## src/rtl/pad_pkg.sv

```systemverilog
// Shared constants and event type for the controller-to-logical-button mapper.
package pad_pkg;

  localparam int NUM_BTN    = 22;
  localparam int EVT_CODE_W = 5;

  localparam int BTN_A       = 0;
  localparam int BTN_B       = 1;
  localparam int BTN_X       = 2;
  localparam int BTN_Y       = 3;
  localparam int BTN_START   = 4;
  localparam int BTN_L       = 5;
  localparam int BTN_R       = 6;
  localparam int BTN_Z       = 7;
  localparam int BTN_D_UP    = 8;
  localparam int BTN_D_DOWN  = 9;
  localparam int BTN_D_RIGHT = 10;
  localparam int BTN_D_LEFT  = 11;
  localparam int J_UP        = 12;
  localparam int J_DOWN      = 13;
  localparam int J_RIGHT     = 14;
  localparam int J_LEFT      = 15;
  localparam int C_UP        = 16;
  localparam int C_DOWN      = 17;
  localparam int C_RIGHT     = 18;
  localparam int C_LEFT      = 19;
  localparam int LT_A        = 20;
  localparam int RT_A        = 21;

  typedef struct packed {
    logic [EVT_CODE_W-1:0] code;
    logic                  press;
  } pad_evt_t;

endpackage

```

## src/rtl/pad_evt_fifo.sv

```systemverilog
// First-word-fall-through event FIFO; extra pointer bit separates full from empty.
module pad_evt_fifo #(
  parameter int WIDTH = 6,
  parameter int DEPTH = 8
) (
  input  logic             clk,
  input  logic             reset,
  input  logic             push_i,
  input  logic [WIDTH-1:0] push_data_i,
  input  logic             pop_i,
  output logic [WIDTH-1:0] head_o,
  output logic             full_o,
  output logic             empty_o
);

  localparam int AW = $clog2(DEPTH);

  logic [WIDTH-1:0] mem_q [DEPTH];
  logic [AW:0]      wr_ptr_q, wr_ptr_d;
  logic [AW:0]      rd_ptr_q, rd_ptr_d;
  logic             do_push, do_pop;

  assign empty_o = (wr_ptr_q == rd_ptr_q);
  assign full_o  = (wr_ptr_q[AW] != rd_ptr_q[AW]) &&
                   (wr_ptr_q[AW-1:0] == rd_ptr_q[AW-1:0]);
  assign do_push = push_i && !full_o;
  assign do_pop  = pop_i && !empty_o;
  assign head_o  = mem_q[rd_ptr_q[AW-1:0]];

  always_comb begin
    wr_ptr_d = wr_ptr_q;
    rd_ptr_d = rd_ptr_q;
    if (do_push) wr_ptr_d = wr_ptr_q + {{AW{1'b0}}, 1'b1};
    if (do_pop)  rd_ptr_d = rd_ptr_q + {{AW{1'b0}}, 1'b1};
  end

  always_ff @(posedge clk) begin
    if (!reset) begin
      wr_ptr_q <= '0;
      rd_ptr_q <= '0;
    end else begin
      wr_ptr_q <= wr_ptr_d;
      rd_ptr_q <= rd_ptr_d;
    end
  end

  // Storage needs no reset: the head is only observed while non-empty.
  always_ff @(posedge clk) begin
    if (do_push) mem_q[wr_ptr_q[AW-1:0]] <= push_data_i;
  end

endmodule

```

## src/rtl/pad_event_mapper.sv

```systemverilog
// Decodes controller reports into 22 debounced logical buttons and queues
// every net press/release as an event, lowest index first, one per cycle.
module pad_event_mapper
  import pad_pkg::*;
#(
  parameter int CENTER          = 128,
  parameter int DEADZONE        = 32,
  parameter int TRIG_THRESH     = 128,
  parameter int DEBOUNCE_FRAMES = 2,
  parameter int FIFO_DEPTH      = 8
) (
  input  logic                  clk,
  input  logic                  reset,
  input  logic                  rpt_valid,
  input  logic [11:0]           rpt_buttons,
  input  logic [7:0]            rpt_joy_x,
  input  logic [7:0]            rpt_joy_y,
  input  logic [7:0]            rpt_c_x,
  input  logic [7:0]            rpt_c_y,
  input  logic [7:0]            rpt_l_trig,
  input  logic [7:0]            rpt_r_trig,
  output logic [NUM_BTN-1:0]    held,
  output logic                  evt_valid,
  input  logic                  evt_ready,
  output logic [EVT_CODE_W-1:0] evt_code,
  output logic                  evt_press,
  output logic                  evt_pending
);

  localparam int         HI     = CENTER + DEADZONE;
  localparam int         LO     = CENTER - DEADZONE;
  localparam bit         HI_OK  = (HI <= 255);
  localparam bit         LO_OK  = (CENTER >= DEADZONE);
  localparam logic [8:0] HI9    = HI_OK ? 9'(HI) : 9'd0;
  localparam logic [8:0] LO9    = LO_OK ? 9'(LO) : 9'd0;
  localparam logic [8:0] TRIG9  = 9'(TRIG_THRESH);
  localparam int         CNT_W  = $clog2(DEBOUNCE_FRAMES + 1);
  localparam logic [CNT_W-1:0] CNT_TC = CNT_W'(DEBOUNCE_FRAMES);

  function automatic logic ax_hi(input logic [7:0] a);
    return HI_OK && ({1'b0, a} >= HI9);
  endfunction

  function automatic logic ax_lo(input logic [7:0] a);
    return LO_OK && ({1'b0, a} <= LO9);
  endfunction

  logic [NUM_BTN-1:0]    raw;
  logic [NUM_BTN-1:0]    held_q, held_d;
  logic [NUM_BTN-1:0]    pending_q, pending_d;
  logic [NUM_BTN-1:0]    flip, clr;
  logic [CNT_W-1:0]      cnt_q [NUM_BTN];
  logic [CNT_W-1:0]      cnt_d [NUM_BTN];
  logic [EVT_CODE_W-1:0] sel;
  logic                  do_push;
  logic                  fifo_full, fifo_empty;
  pad_evt_t              push_evt, head_evt;

  always_comb begin
    raw          = '0;
    raw[11:0]    = rpt_buttons;
    raw[J_UP]    = ax_hi(rpt_joy_y);
    raw[J_DOWN]  = ax_lo(rpt_joy_y);
    raw[J_RIGHT] = ax_hi(rpt_joy_x);
    raw[J_LEFT]  = ax_lo(rpt_joy_x);
    raw[C_UP]    = ax_hi(rpt_c_y);
    raw[C_DOWN]  = ax_lo(rpt_c_y);
    raw[C_RIGHT] = ax_hi(rpt_c_x);
    raw[C_LEFT]  = ax_lo(rpt_c_x);
    raw[LT_A]    = ({1'b0, rpt_l_trig} >= TRIG9);
    raw[RT_A]    = ({1'b0, rpt_r_trig} >= TRIG9);
  end

  always_comb begin
    flip  = '0;
    cnt_d = cnt_q;
    if (rpt_valid) begin
      for (int i = 0; i < NUM_BTN; i++) begin
        if (raw[i] == held_q[i]) begin
          cnt_d[i] = '0;
        end else if (CNT_W'(cnt_q[i] + 1'b1) == CNT_TC) begin
          cnt_d[i] = '0;
          flip[i]  = 1'b1;
        end else begin
          cnt_d[i] = CNT_W'(cnt_q[i] + 1'b1);
        end
      end
    end
    held_d = held_q ^ flip;
  end

  // Pushed polarity is the pre-flip held value; a same-cycle flip re-sets the
  // pending bit through the XOR, so the newer change is emitted later.
  always_comb begin
    sel = '0;
    for (int i = NUM_BTN - 1; i >= 0; i--) begin
      if (pending_q[i]) sel = EVT_CODE_W'(i);
    end
    do_push        = (|pending_q) && !fifo_full;
    push_evt.code  = sel;
    push_evt.press = held_q[sel];
    clr            = do_push ? (NUM_BTN'(1) << sel) : '0;
    pending_d      = pending_q ^ clr ^ flip;
  end

  always_ff @(posedge clk) begin
    if (!reset) begin
      held_q    <= '0;
      pending_q <= '0;
      for (int i = 0; i < NUM_BTN; i++) cnt_q[i] <= '0;
    end else begin
      held_q    <= held_d;
      pending_q <= pending_d;
      cnt_q     <= cnt_d;
    end
  end

  pad_evt_fifo #(
    .WIDTH (EVT_CODE_W + 1),
    .DEPTH (FIFO_DEPTH)
  ) u_fifo (
    .clk         (clk),
    .reset       (reset),
    .push_i      (do_push),
    .push_data_i (push_evt),
    .pop_i       (evt_ready),
    .head_o      (head_evt),
    .full_o      (fifo_full),
    .empty_o     (fifo_empty)
  );

  assign held        = held_q;
  assign evt_valid   = !fifo_empty;
  assign evt_code    = evt_valid ? head_evt.code : '0;
  assign evt_press   = evt_valid ? head_evt.press : 1'b0;
  assign evt_pending = |pending_q;

endmodule

```

## config.mk

```make
export PLATFORM = asap7
export DESIGN_NAME = pad_event_mapper
export DESIGN_NICKNAME = d
export VERILOG_FILES = /design/src/rtl/pad_pkg.sv /design/src/rtl/pad_evt_fifo.sv /design/src/rtl/pad_event_mapper.sv
export SDC_FILE = /design/constraint.sdc
export NUM_CORES = 1
export LEC_CHECK = 0
export ABC_CLOCK_PERIOD_IN_PS = 440
export BUFFER_PORTS_ARGS = -buffer_cell BUFx2_ASAP7_75t_R
export CORE_AREA = 1.2 1.2 15 15.2
export CORNER = TC
export CTS_BUF_LIST = BUFx8_ASAP7_75t_R
export CTS_CLUSTER_SIZE = 20
export DETAILED_ROUTE_END_ITERATION = 6
export DIE_AREA = 0 0 16.2 16.4
export PLACE_DENSITY = 0.82
export SLEW_MARGIN = 0
export SYNTH_ARGS = -nofsm -noshare
export SYNTH_HDL_FRONTEND = slang
export SYNTH_SLANG_ARGS = --single-unit
```

## constraint.sdc

```tcl
# times in ps, capacitances in fF
create_clock -name clk -period 440 [get_ports clk]
set_input_delay 0 -clock clk [delete_from_list [all_inputs] [get_ports clk]]
set_output_delay 0 -clock clk [all_outputs]
set_load 1 [all_outputs]
```

Word level (Yosys, flattened, before mapping):

Memory sizes are Yosys's and may differ from the RTL's. A register that Yosys moved wholly into a read port is not among the register bits.
Cells that the tools add are included.

* output and inout bits: 30
* memory bits (writable): 48
* memory bits (read-only): 0
* bits in latches: 0
* bits of input ports: 64
* bits in registers: 96
* memories kept: 1

* div/mod/pow operators: 0
* reduce and logical (&&, ||, !) cells: 7
* bitwise logic cells: 3
* mux-type cells: 120
* multipliers: 0
* order comparisons: 11
* $add $sub $neg: 24
* eq/ne operators: 47
* shift-type cells: 1

Memories
* u_fifo.mem_q: depth 8, width 6, read ports 1, clocked after Yosys merged registers in 1, write ports 1, RTL line pad_evt_fifo.sv:18 `logic [WIDTH-1:0] mem_q [DEPTH];`

Operators with widths (number)
* 2-to-1 mux 5 bit: 23
* 2-to-1 mux 2 bit: 44
* XOR 22 bit: 3
* >= comparator 8 bit (second input constant): 6
* 2-to-1 mux 1 bit: 48
* adder 2 x 1 -> 2 bit (second input constant): 22
* == test 2 bit (second input constant): 22
* 2-to-1 mux 22 bit: 2
* less-or-equal comparator 8 x 7 -> 1 bit (second input constant): 4
* == test 1 bit: 22
* OR reduction 22 bit: 1
* left shift 1 x 5 -> 22 bit (first input constant): 1
* adder 4 x 1 -> 4 bit (second input constant): 2
* < comparator 5 x 6 -> 1 bit (second input constant): 1
* 2-to-1 mux 3 bit: 2
* binary-select mux 1 bit (select 5 bit): 1
* == test 4 bit: 1
* logical AND 1 bit: 4
* == test 3 bit: 1
* logical NOT 1 bit: 2
* inequality test 1 bit: 1

Logic depth before layout (Yosys ltp):

Gate-level depths: netlist of run 1.

* word-level depth: 26
* depth in mapped cells: 11
* depth with buffers taken out: 9

Cells and area by module:

A second synthesis of run 1 with hierarchy kept.

* cells, all modules: 919
* area total of the unflattened synthesis: 114.788 um^2

Modules (own cells, without submodules)
* pad_event_mapper: sequential area each 25.661 um^2, cells each 570, times used 1, area each 71.573 um^2
* pad_evt_fifo: sequential area each 17.204 um^2, cells each 349, times used 1, area each 43.215 um^2

Least setup slack after synthesis of run 1:

Ideal clock, no wire load.

* path type: reg2reg
* start point: register pending_q[11]
* end point: memory u_fifo.mem_q[2][0]
* stages on the path, launching flop included: 12
* data arrival time: 331.0 ps
* clock period less this slack: 350.8 ps
* setup slack: 89.2 ps
* library setup time: 19.8 ps
* cells stage by stage: DFFHQNx1 AND2x4 OA211x2 NAND2x1 OA21x2 OAI21x1 BUFx6f AO221x1 NAND3x1 AO32x1 BUFx6f AO31x2

* word-level cells in the longest chain between the ends: 14

Ends and longest elaborated chain
* start: declaration: RTL line pad_event_mapper.sv:50 `logic [NUM_BTN-1:0] pending_q, pending_d;`
* start signal: assignment: RTL line pad_event_mapper.sv:113 `pending_q <= pending_d;`
* 2-to-1 mux 5 bit (12 in series): RTL line pad_event_mapper.sv:97 `if (pending_q[i]) sel = EVT_CODE_W'(i);`
* binary-select mux 1 bit (select 5 bit): RTL line pad_event_mapper.sv:101 `push_evt.press = held_q[sel];`
* 2-to-1 mux 1 bit (implied by the code): RTL line pad_event_mapper.sv:101
* end: declaration: RTL line pad_evt_fifo.sv:18

Several ways; a longest one is shown, not always the timed one. The select of a mux whose other input is x is not followed.

Worst setup path in the final report of run 1:

* start point: register pending_q[11]
* end point: memory u_fifo.mem_q[5][0]

Same word-level chain as after synthesis.

==> impl_metrics.json, run 1 <==
{
  "finalInstanceArea_um2": 124,
  "r2r-start": "pending_q[11]",
  "maxSlewHeadroom_pct": 32.0,
  "cap_violations": 0,
  "ys_seq_elements": 147,
  "fin_crit_sh_pct": 90.2,
  "max_slew_vio_count": 0,
  "clock_sinks": 147,
  "design.portCount": 94,
  "route.detailed.drc": 0,
  "power.internal_mw": 1.14,
  "detailedPlace.worstSlack_ps": 43.9,
  "synth_cells": 890,
  "share_of_flip_flops_with_an_asynchronous_set_or_reset_pct": 0,
  "area_delta_synth_final_pct": 10.0,
  "power_per_cell_area_nw_per_um2": 15100,
  "nNetsFinal": 1033,
  "cts_root_buffer": "BUFx8_ASAP7_75t_R",
  "timing.fmax_mhz": 2520,
  "ctsHtreeMaxLevel": 4,
  "yosys.area.top_type": "DFFHQNx1_ASAP7_75t_R",
  "drt_first_iter_violations": 201,
  "insertedDiodeCount": 0,
  "layout-drive-gt1-share_pct": 37.1,
  "min-delay-path-class": "in -> reg",
  "via_count": 8008,
  "synth.most_common_cell": "DFFHQNx1_ASAP7_75t_R",
  "layout.core_utilization_pct": 65.4,
  "number_of_global_route_vias_before_repair": 7345,
  "initial_core_utilization_pct": 59.5,
  "worstPathMaxFanout": 13,
  "worst_setup_path_startpoint": "pending_q[11]",
  "start_kind": "register",
  "synth.top_cells.by_count": "DFFHQNx1_ASAP7_75t_R, INVx1_ASAP7_75t_R, AND3x1_ASAP7_75t_R, NAND2x1_ASAP7_75t_R, OA211x2_ASAP7_75t_R",
  "post_synth_instance_area_um2": 112,
  "route.m3.wl_mm": 1.06,
  "grt_setup_unrepaired": "no",
  "ys_seq_area_share_pct": 38.2,
  "dieHeight_um": 16.4,
  "die_area_um2": 266,
  "tritoncts_clock_tree": "done",
  "setup_viol": 0,
  "wl_m4_um": 168,
  "power_frac_clock_pct": 16.2,
  "p_comb_share_pct": 49.5,
  "cts-buffers-inserted": 17,
  "grt_util_all_layers_pct": 9.72,
  "die-width_um": 16.2,
  "setup_total_negative_slack_ps": 0,
  "detailed_place.area_um2": 118,
  "cts.reportedPaths.clkPinSlew_ps": 16,
  "placement_rows": 51,
  "nature_of_the_critical_path_endpoint": "register",
  "cp.required_ps": 489,
  "synth.avg_cell_area_um2": 0.126,
  "yosysWarnings": 1,
  "status": "complete, no violations",
  "postRouteAntennaNets": 0,
  "tightestPinTransition_ps": 218,
  "crit_end": "u_fifo.mem_q[5][0]",
  "cts_resized": 0,
  "power.net_switching_mw": 0.722,
  "fin_total_pwr_mw": 1.86,
  "routed_wl_mm": 2.09,
  "pin_count_of_the_biggest_net_entering_global_routing": 52,
  "clock_path_buffers": 2,
  "grt_pass1_wl_mm": 3.38,
  "timing.critical_path.arrival_ps": 446,
  "hold_path_depth": 4,
  "finalCriticalPeriod_ps": 397,
  "gp_congestion": 0.609,
  "critical_path.reg2reg.endpoint": "u_fifo.mem_q[5][0]",
  "power.share.switching_pct": 38.7,
  "wl_per_cell_um": 1.93,
  "synthesis.nets": 954,
  "synth_largest_type_area_fraction_pct": 38.2,
  "clock_skew_ps": 4.53,
  "pwr-share-seq_pct": 34.3,
  "clk_latency_ps": 63,
  "detail_route.first_pass.iterations": 4,
  "routed.top_layer": "M5",
  "grt_overflow": 0,
  "count_of_cells_along_the_worst_register_to_register_path": 9,
  "floorplan.core_area_um2": 189,
  "m2_length_um": 798,
  "setup.worst_path.class": "reg -> reg",
  "netlist-cell-type-count": 33,
  "detail_route.vias_per_cell": 7.39,
  "finalHoldViolCount": 0,
  "ir_worst_vdd_mv": 6.14,
  "total_leakage_power_nw": 110,
  "place.port_buffers": 79,
  "detailed_place_hpwl_mm": 1.51,
  "post_synth_main_area_contributors": "DFFHQNx1_ASAP7_75t_R, OA211x2_ASAP7_75t_R, AND3x1_ASAP7_75t_R",
  "final.setup.worst_slack_ps": 43.3,
  "r2r_setup_slack_ps": 43,
  "synth_top_flop_cell": "DFFHQNx1_ASAP7_75t_R"
}
==> state kept, by name, indices dropped and copies added (netlist names), named ones only <==
name and cells:
u_fifo.wr_ptr_q 4, cnt_q 44, u_fifo.mem_q 48, held 22, pending_q 22, u_fifo.rd_ptr_q 4
==> worst max-delay path, stage by stage, from the launching register on <==
cell                  delay (ps)
DFFHQNx1_ASAP7_75t_R          74
AND2x4_ASAP7_75t_R            34
OA211x2_ASAP7_75t_R           36
NAND2x1_ASAP7_75t_R           11
OA21x2_ASAP7_75t_R            28
OA21x2_ASAP7_75t_R            45
AND3x1_ASAP7_75t_R            32
OR4x1_ASAP7_75t_R             17
AO32x1_ASAP7_75t_R            63
AO31x2_ASAP7_75t_R            37
==> what timing repair did <==
item / in CTS / in global routing
setup buffers: 0 / 0
hold buffers: 20 / 0
endpoints found under the hold margin: 20 / 0
==> placed cells by master, fill, tap and decap left out, types with 2 or more instances in the layout <==
cell	n
DFFHQNx1_ASAP7_75t_R	146
INVx1_ASAP7_75t_R	119
BUFx2_ASAP7_75t_R	99
AND3x1_ASAP7_75t_R	98
OA211x2_ASAP7_75t_R	78
NAND2x1_ASAP7_75t_R	78
AO21x1_ASAP7_75t_R	71
XNOR2x2_ASAP7_75t_R	41
AND2x2_ASAP7_75t_R	39
OA21x2_ASAP7_75t_R	37
NOR2x1_ASAP7_75t_R	28
OR4x1_ASAP7_75t_R	23
BUFx8_ASAP7_75t_R	19
OR3x1_ASAP7_75t_R	16
AOI21x1_ASAP7_75t_R	13
XOR2x2_ASAP7_75t_R	12
AND4x1_ASAP7_75t_R	9
OAI21x1_ASAP7_75t_R	8
AO31x2_ASAP7_75t_R	8
OR2x2_ASAP7_75t_R	6
INVx2_ASAP7_75t_R	6
INVx3_ASAP7_75t_R	6
OR5x1_ASAP7_75t_R	4
BUFx3_ASAP7_75t_R	4
AOI211x1_ASAP7_75t_R	2
NAND2x2_ASAP7_75t_R	2
==> final cells by class <==
class                   count  area [µm²]
repair buffers            104        7.71
well taps                 102        2.97
clock inverters            13       0.816
fillers                   962        65.3
multi-input cells         581        60.7
inverters                 118        5.18
clock buffers              19        3.32
flip-flops and latches    147        42.9
==> routing by layer <==
layer	global-route usage (%)	up-vias
M6	0	0
M3	20.5	423
M7	0	-
M4	2.32	71
M5	2.87	0
M2	21.4	4328
M1	-	3186
==> stage by stage <==
stage	hold WS, ps	cells
6_report	5.17	1084
5_1_grt	3.51	1084
4_1_cts	2.77	1084
3_5_place_dp	41.8	1032
3_3_place_gp	41.0	1032
2_1_floorplan	25.5	890
==> kinds of logic (layout without fill, tap and decap cells) <==
logic type	Yosys count	after routing	share of synthesized area, %
simple gates	307	307	24.7
compound gates	221	221	21.8
buf+inv	162	254	7.79
flops	147	147	38.2
xor+xnor	53	53	7.57
==> worst min path at each step <==
stage / start / end / slack [ps]
global placement: evt_ready / register / 41
detailed placement: evt_ready / register / 42
CTS: rpt_buttons[2] / held[2] / 3
finish: rpt_buttons[2] / held[2] / 5
floorplan: evt_ready / register / 26
global route: rpt_buttons[2] / held[2] / 4
==> power groups by stage <==
| stage | Combinational (mW) | Clock, mW | Sequential [mW] |
|---|---|---|---|
| floorplan | 0.867 | 0 | 0.621 |
| global placement | 0.908 | 0 | 0.652 |
| detailed placement | 0.914 | 0 | 0.652 |
| CTS | 0.920 | 0.303 | 0.639 |
| global route | 0.963 | 0.315 | 0.645 |
| finish | 0.923 | 0.302 | 0.639 |
Power figures use the tool's default switching activity.
==> run 2, diff against run 1 <==
--- a/config.mk
+++ b/config.mk
@@ -7,13 +7,14 @@
 export LEC_CHECK = 0
 export ABC_CLOCK_PERIOD_IN_PS = 440
 export BUFFER_PORTS_ARGS = -buffer_cell BUFx2_ASAP7_75t_R
-export CORE_AREA = 1.2 1.2 15 15.2
+export CELL_PAD_IN_SITES_DETAIL_PLACEMENT = 2
+export CELL_PAD_IN_SITES_GLOBAL_PLACEMENT = 2
+export CORE_AREA = 1.2 1.2 18.1 18.3
 export CORNER = TC
 export CTS_BUF_LIST = BUFx8_ASAP7_75t_R
-export CTS_CLUSTER_SIZE = 20
 export DETAILED_ROUTE_END_ITERATION = 6
-export DIE_AREA = 0 0 16.2 16.4
-export PLACE_DENSITY = 0.82
+export DIE_AREA = 0 0 19.3 19.5
+export PLACE_DENSITY = 0.83
 export SLEW_MARGIN = 0
 export SYNTH_ARGS = -nofsm -noshare
 export SYNTH_HDL_FRONTEND = slang
==> run 2 against run 1 <==
Cell area increased by 1.1%; cell count rose by 1.8%; combinational power grew 2%; core utilization shrank 21 points; non-clock buffer count fell by 1; largest cell class unchanged.
==> impl_metrics.json, run 2 (synthesis gave the netlist of run 1 again) <==
{
  "status": "complete, no violations",
  "route.m3.wl_mm": 1.33,
  "setup_total_negative_slack_ps": 0,
  "clock_sinks": 147,
  "route.detailed.drc": 0,
  "timing.fmax_mhz": 2460,
  "layout.cells.most_common_list": "DFFHQNx1_ASAP7_75t_R, INVx1_ASAP7_75t_R, AND3x1_ASAP7_75t_R, BUFx2_ASAP7_75t_R",
  "cts-buffers-inserted": 17,
  "initial_core_utilization_pct": 39.8,
  "detailed_place.area_um2": 119,
  "wl_per_cell_um": 2.34,
  "area_delta_synth_final_pct": 11.2,
  "clk_latency_ps": 67,
  "die-width_um": 19.3,
  "gp_congestion": 0.568,
  "place.port_buffers": 79,
  "nNetsFinal": 1032,
  "fin_crit_sh_pct": 92.3,
  "cpLargestDelayFamily": "compound AO/OA/AOI/OAI gates",
  "total_leakage_power_nw": 110,
  "tightestPinTransition_ps": 225,
  "insertedDiodeCount": 0,
  "layout.cells.most_common": "DFFHQNx1_ASAP7_75t_R",
  "hold_ws_ps": 0.704,
  "worstPathMaxFanout": 17,
  "m2_length_mm": 1.06,
  "globalRoutem2Util_pct": 18.6,
  "timing.critical_path.arrival_ps": 465,
  "placement_rows": 62,
  "final_cell_count_no_fill": 1104,
  "die_area_um2": 376,
  "max_slew_vio_count": 0,
  "ctsHtreeMaxLevel": 4,
  "clock_skew_ps": 8.31,
  "groute.layer.m3.usage_pct": 18.1,
  "floorplan.core_area_um2": 282,
  "ir_worst_vdd_mv": 4.42,
  "dieHeight_um": 19.5,
  "dp_cells": 1054,
  "cts_resized": 0,
  "start_kind": "register",
  "min-delay-path-class": "in -> reg",
  "final.fill_count": 1815,
  "grt_setup_unrepaired": "no",
  "path_cells": "NAND2x1 > AO21x1 > AND3x1 > OAI21x1 > AND2x2 > OA211x2 > OR4x1 > AO32x1 > AO31x2",
  "finalHoldViolCount": 0,
  "cts_root_buffer": "BUFx8_ASAP7_75t_R",
  "detail_route.vias_per_cell": 7.27,
  "design.portCount": 94,
  "drt_first_iter_violations": 165,
  "combined_buffer_and_inverter_count_along_the_critical_path": 0,
  "via_count": 8021,
  "maxSlewHeadroom_pct": 29.6,
  "wl_m4_um": 133,
  "finalInstanceArea_um2": 125,
  "power_per_cell_area_nw_per_um2": 15200,
  "postRouteAntennaNets": 0,
  "finalCriticalPeriod_ps": 406,
  "worst_path_largest_cell_delay_ps": 74,
  "slowest_cp_cell": "DFFHQNx1_ASAP7_75t_R",
  "tritoncts_clock_tree": "done",
  "grt_util_all_layers_pct": 8.40,
  "cts.reportedPaths.clkPinSlew_ps": 19,
  "routed_wl_mm": 2.58,
  "pin_count_of_the_biggest_net_entering_global_routing": 53,
  "cp.required_ps": 499,
  "detail_route.first_pass.iterations": 4,
  "detailed_place_hpwl_mm": 1.85,
  "grt_pass1_wl_mm": 4.05,
  "clock_path_buffers": 2,
  "setup_viol": 0,
  "number_of_global_route_vias_before_repair": 7941,
  "layout-drive-gt1-share_pct": 37.1,
  "cap_violations": 0,
  "nature_of_the_critical_path_endpoint": "register",
  "grt.busiest_layer": "M2",
  "setup.worst_path.class": "reg -> reg",
  "grt_overflow": 0,
  "grt_util_m4_pct": 2.01,
  "largest_reg_flops": 48,
  "fin_total_pwr_mw": 1.90
}
## run 2: cell count changes in the layout (fill, tap and decap cells not counted), moves of 2 or more
cell	delta
INVx2_ASAP7_75t_R	-5
INVx5_ASAP7_75t_R	+4
CKINVDCx5p33_ASAP7_75t_R	+2
INVx1_ASAP7_75t_R	-2
INVx3_ASAP7_75t_R	-2
INVx6_ASAP7_75t_R	+2
## run 2: worst reg2reg max path, stage delays in order, from the launching register on
cell and delay, ps:
DFFHQNx1_ASAP7_75t_R 74, NAND2x1_ASAP7_75t_R 25, AO21x1_ASAP7_75t_R 19, AND3x1_ASAP7_75t_R 28
OAI21x1_ASAP7_75t_R 17, AND2x2_ASAP7_75t_R 43, OA211x2_ASAP7_75t_R 53, OR4x1_ASAP7_75t_R 37
AO32x1_ASAP7_75t_R 67, AO31x2_ASAP7_75t_R 37
## run 2: cell type report
type	count	area, µm²	area share (%)
clock buffers	18	3.15	2.52
clock inverters	13	1.66	1.33
inverters	118	5.18	4.14
multi-input cells	581	60.7	48.6
flip-flops and latches	147	42.9	34.3
well taps	124	3.62	2.90
repair buffers	103	7.70	6.16
## run 2: layer usage
| layer | part of all wire (%) | vias up |
|---|---|---|
| M4 | 5.2 | 73 |
| M6 | 0 | 0 |
| M7 | 0 | - |
| M1 | - | 3183 |
| M3 | 51 | 299 |
| M5 | 2.4 | 0 |
| M2 | 41 | 4466 |
## run 2: where the power goes
group	internal [mW]	switching (mW)
logic	0.438	0.501
registers	0.548	0.0910
clock network	0.155	0.170
total	1.14	0.761
## run 2: what timing repair did
item | CTS | global route
hold buffers | 19 | 0
endpoints found under the hold margin | 19 | 0
setup buffers | 0 | 0
setup endpoints to repair | 0 | 0
## run 2: final timing paths
check,from,end,slack [ps],cells past startpoint
setup / recovery,pending_q[4],u_fifo.mem_q[0][0],34,9
hold / removal,rpt_l_trig[7],held[20],0.7,4
setup reg to reg,pending_q[4],u_fifo.mem_q[0][0],34,9
hold reg to reg,cnt_q[17],cnt_q[17],62,2
## run 2: metrics by stage
stage	utilization (%)	setup WS [ps]
floorplan	-	89.2
global placement	42.1	42.0
detailed placement	42.1	39.9
CTS	44.3	38.1
global route	44.3	22.5
finish	44.3	33.8
==> run 3, diff against run 2 <==
--- a/config.mk
+++ b/config.mk
@@ -9,12 +9,13 @@
 export BUFFER_PORTS_ARGS = -buffer_cell BUFx2_ASAP7_75t_R
 export CELL_PAD_IN_SITES_DETAIL_PLACEMENT = 2
 export CELL_PAD_IN_SITES_GLOBAL_PLACEMENT = 2
-export CORE_AREA = 1.2 1.2 18.1 18.3
+export CORE_AREA = 1.2 1.2 16.6 19.9
 export CORNER = TC
 export CTS_BUF_LIST = BUFx8_ASAP7_75t_R
 export DETAILED_ROUTE_END_ITERATION = 6
-export DIE_AREA = 0 0 19.3 19.5
+export DIE_AREA = 0 0 17.8 21.1
 export PLACE_DENSITY = 0.83
+export SKIP_LAST_GASP = 1
 export SLEW_MARGIN = 0
 export SYNTH_ARGS = -nofsm -noshare
 export SYNTH_HDL_FRONTEND = slang
==> run 3 against run 2 <==
Cell count is 1.5% higher; power about the same; cell area up 0.17%; sequential share of layout area is 0.060 points lower; largest cell class unchanged; sequential power about the same; sequential cell count unchanged; first-iteration DRC count up 22%.
==> impl_metrics.json, run 3 (synthesis gave the netlist of run 1 again) <==
{
  "status": "complete, no violations",
  "place.port_buffers": 79,
  "gp_congestion": 0.575,
  "nNetsFinal": 1036,
  "setup.worst_path.class": "reg -> reg",
  "setup_total_negative_slack_ps": 0,
  "cts.reportedPaths.clkPinSlew_ps": 19,
  "detail_route.first_pass.iterations": 4,
  "cts_resized": 0,
  "drt_first_iter_violations": 201,
  "initial_core_utilization_pct": 39.9,
  "cts.repair_timing.setup_buffer_count": 0,
  "timing.critical_path.arrival_ps": 452,
  "number_of_global_route_vias_before_repair": 7940,
  "wl_per_cell_um": 2.28,
  "dp_cells": 1067,
  "nature_of_the_critical_path_endpoint": "register",
  "ctsHtreeMaxLevel": 4,
  "die_area_um2": 376,
  "via_count": 8052,
  "maxSlewHeadroom_pct": 26.6,
  "largest_reg_flops": 48,
  "layout.cells.most_common_list": "DFFHQNx1_ASAP7_75t_R, INVx1_ASAP7_75t_R, BUFx2_ASAP7_75t_R",
  "timing.fmax_mhz": 2540,
  "ir_worst_vdd_mv": 6.48,
  "grt_util_all_layers_pct": 8.25,
  "min-delay-path-class": "in -> reg",
  "cts_root_buffer": "BUFx8_ASAP7_75t_R",
  "dieHeight_um": 21.1,
  "insertedDiodeCount": 0,
  "grt_pass1_wl_mm": 4.05,
  "clk_latency_ps": 65,
  "final_cell_count_no_fill": 1121,
  "area_delta_synth_final_pct": 11.4,
  "worstPathMaxFanout": 8,
  "grt_setup_unrepaired": "no",
  "finalHoldViolCount": 0,
  "clock_skew_ps": 5.54,
  "route.detailed.drc": 0,
  "pin_count_of_the_biggest_net_entering_global_routing": 51,
  "clock_sinks": 147,
  "grt_overflow": 0,
  "finalCriticalPeriod_ps": 394,
  "layout-drive-gt1-share_pct": 37.3,
  "postRouteAntennaNets": 0,
  "power_per_cell_area_nw_per_um2": 15200,
  "cts-buffers-inserted": 17,
  "fin_crit_sh_pct": 89.6,
  "tightestPinTransition_ps": 235,
  "clock_path_buffers": 2,
  "cap_violations": 0,
  "cp.required_ps": 498,
  "floorplan.core_area_um2": 282,
  "routed_wl_mm": 2.55,
  "layout.cells.most_common": "DFFHQNx1_ASAP7_75t_R",
  "setup_viol": 0,
  "total_leakage_power_nw": 110,
  "start_kind": "register",
  "fin_total_pwr_mw": 1.90,
  "max_slew_vio_count": 0,
  "detail_route.vias_per_cell": 7.18,
  "placement_rows": 68,
  "tritoncts_clock_tree": "done",
  "cts_hold_buf": 22,
  "die-width_um": 17.8,
  "detailed_place_hpwl_mm": 1.86,
  "design.portCount": 94
}
run 3: changes by cell type in the layout (fill, tap and decap cells not counted):
cell	change
BUFx2_ASAP7_75t_R	+3
BUFx3_ASAP7_75t_R	+2
BUFx6f_ASAP7_75t_R	-1
BUFx8_ASAP7_75t_R	+3
CKINVDCx5p33_ASAP7_75t_R	-2
INVx1_ASAP7_75t_R	+2
INVx2_ASAP7_75t_R	+1
INVx3_ASAP7_75t_R	+2
INVx4_ASAP7_75t_R	+1
INVx5_ASAP7_75t_R	-4
INVx6_ASAP7_75t_R	-2
run 3: area by class of cell:
class                   count  area (µm²)
fillers                  1820         156
inverters                 118        5.18
multi-input cells         581        60.7
flip-flops and latches    147        42.9
clock inverters            11       0.758
well taps                 136        3.97
clock buffers              21        3.67
repair buffers            107        7.95
run 3: stage by stage:
| stage | hold slack, ps | area, µm² | util [%] | worst slack (ps) |
|---|---|---|---|---|
| after floorplan | 25.5 | 112 | - | 89.2 |
| after global placement | 42.2 | 119 | 42.3 | 48.1 |
| after detailed placement | 42.8 | 119 | 42.3 | 43.1 |
| after CTS | 0.569 | 125 | 44.4 | 45.5 |
| after global routing | 0.265 | 125 | 44.4 | 32.9 |
| final | 3.35 | 125 | 44.4 | 45.6 |
run 3: critical path: stages (launching register included):
cell,delay [ps]
DFFHQNx1_ASAP7_75t_R,73
AND2x4_ASAP7_75t_R,34
OA211x2_ASAP7_75t_R,36
NAND2x1_ASAP7_75t_R,12
OA21x2_ASAP7_75t_R,28
OAI21x1_ASAP7_75t_R,21
BUFx3_ASAP7_75t_R,33
AND3x1_ASAP7_75t_R,20
OA21x2_ASAP7_75t_R,23
OR4x1_ASAP7_75t_R,70
AO31x2_ASAP7_75t_R,34
run 3: power by group:
group          switching, mW  leakage, nW  total, mW  internal (mW)
combinational          0.503         71.8      0.945          0.442
clock                  0.150         5.78      0.320          0.169
sequential            0.0902         32.9      0.639          0.549
total                  0.744          110       1.90           1.16
run 3: worst paths after layout:
kind | slack (ps) | end | from | depth (start not counted)
setup / recovery | 46 | u_fifo.mem_q[0][0] | pending_q[11] | 10
hold / removal | 3 | held[20] | rpt_l_trig[7] | 4
setup reg to reg | 46 | u_fifo.mem_q[0][0] | pending_q[11] | 10
hold reg to reg | 61 | cnt_q[9] | cnt_q[9] | 2
run 3: routing by layer:
| layer | wire, µm | vias up | global-route usage (%) |
|---|---|---|---|
| M1 | - | 3193 | - |
| M3 | 1310 | 265 | 17.6 |
| M4 | 139 | 65 | 2.19 |
| M5 | 68 | 0 | 2.34 |
| M7 | 0 | - | 0 |
| M2 | 1030 | 4529 | 17.7 |
| M6 | 0 | 0 | 0 |
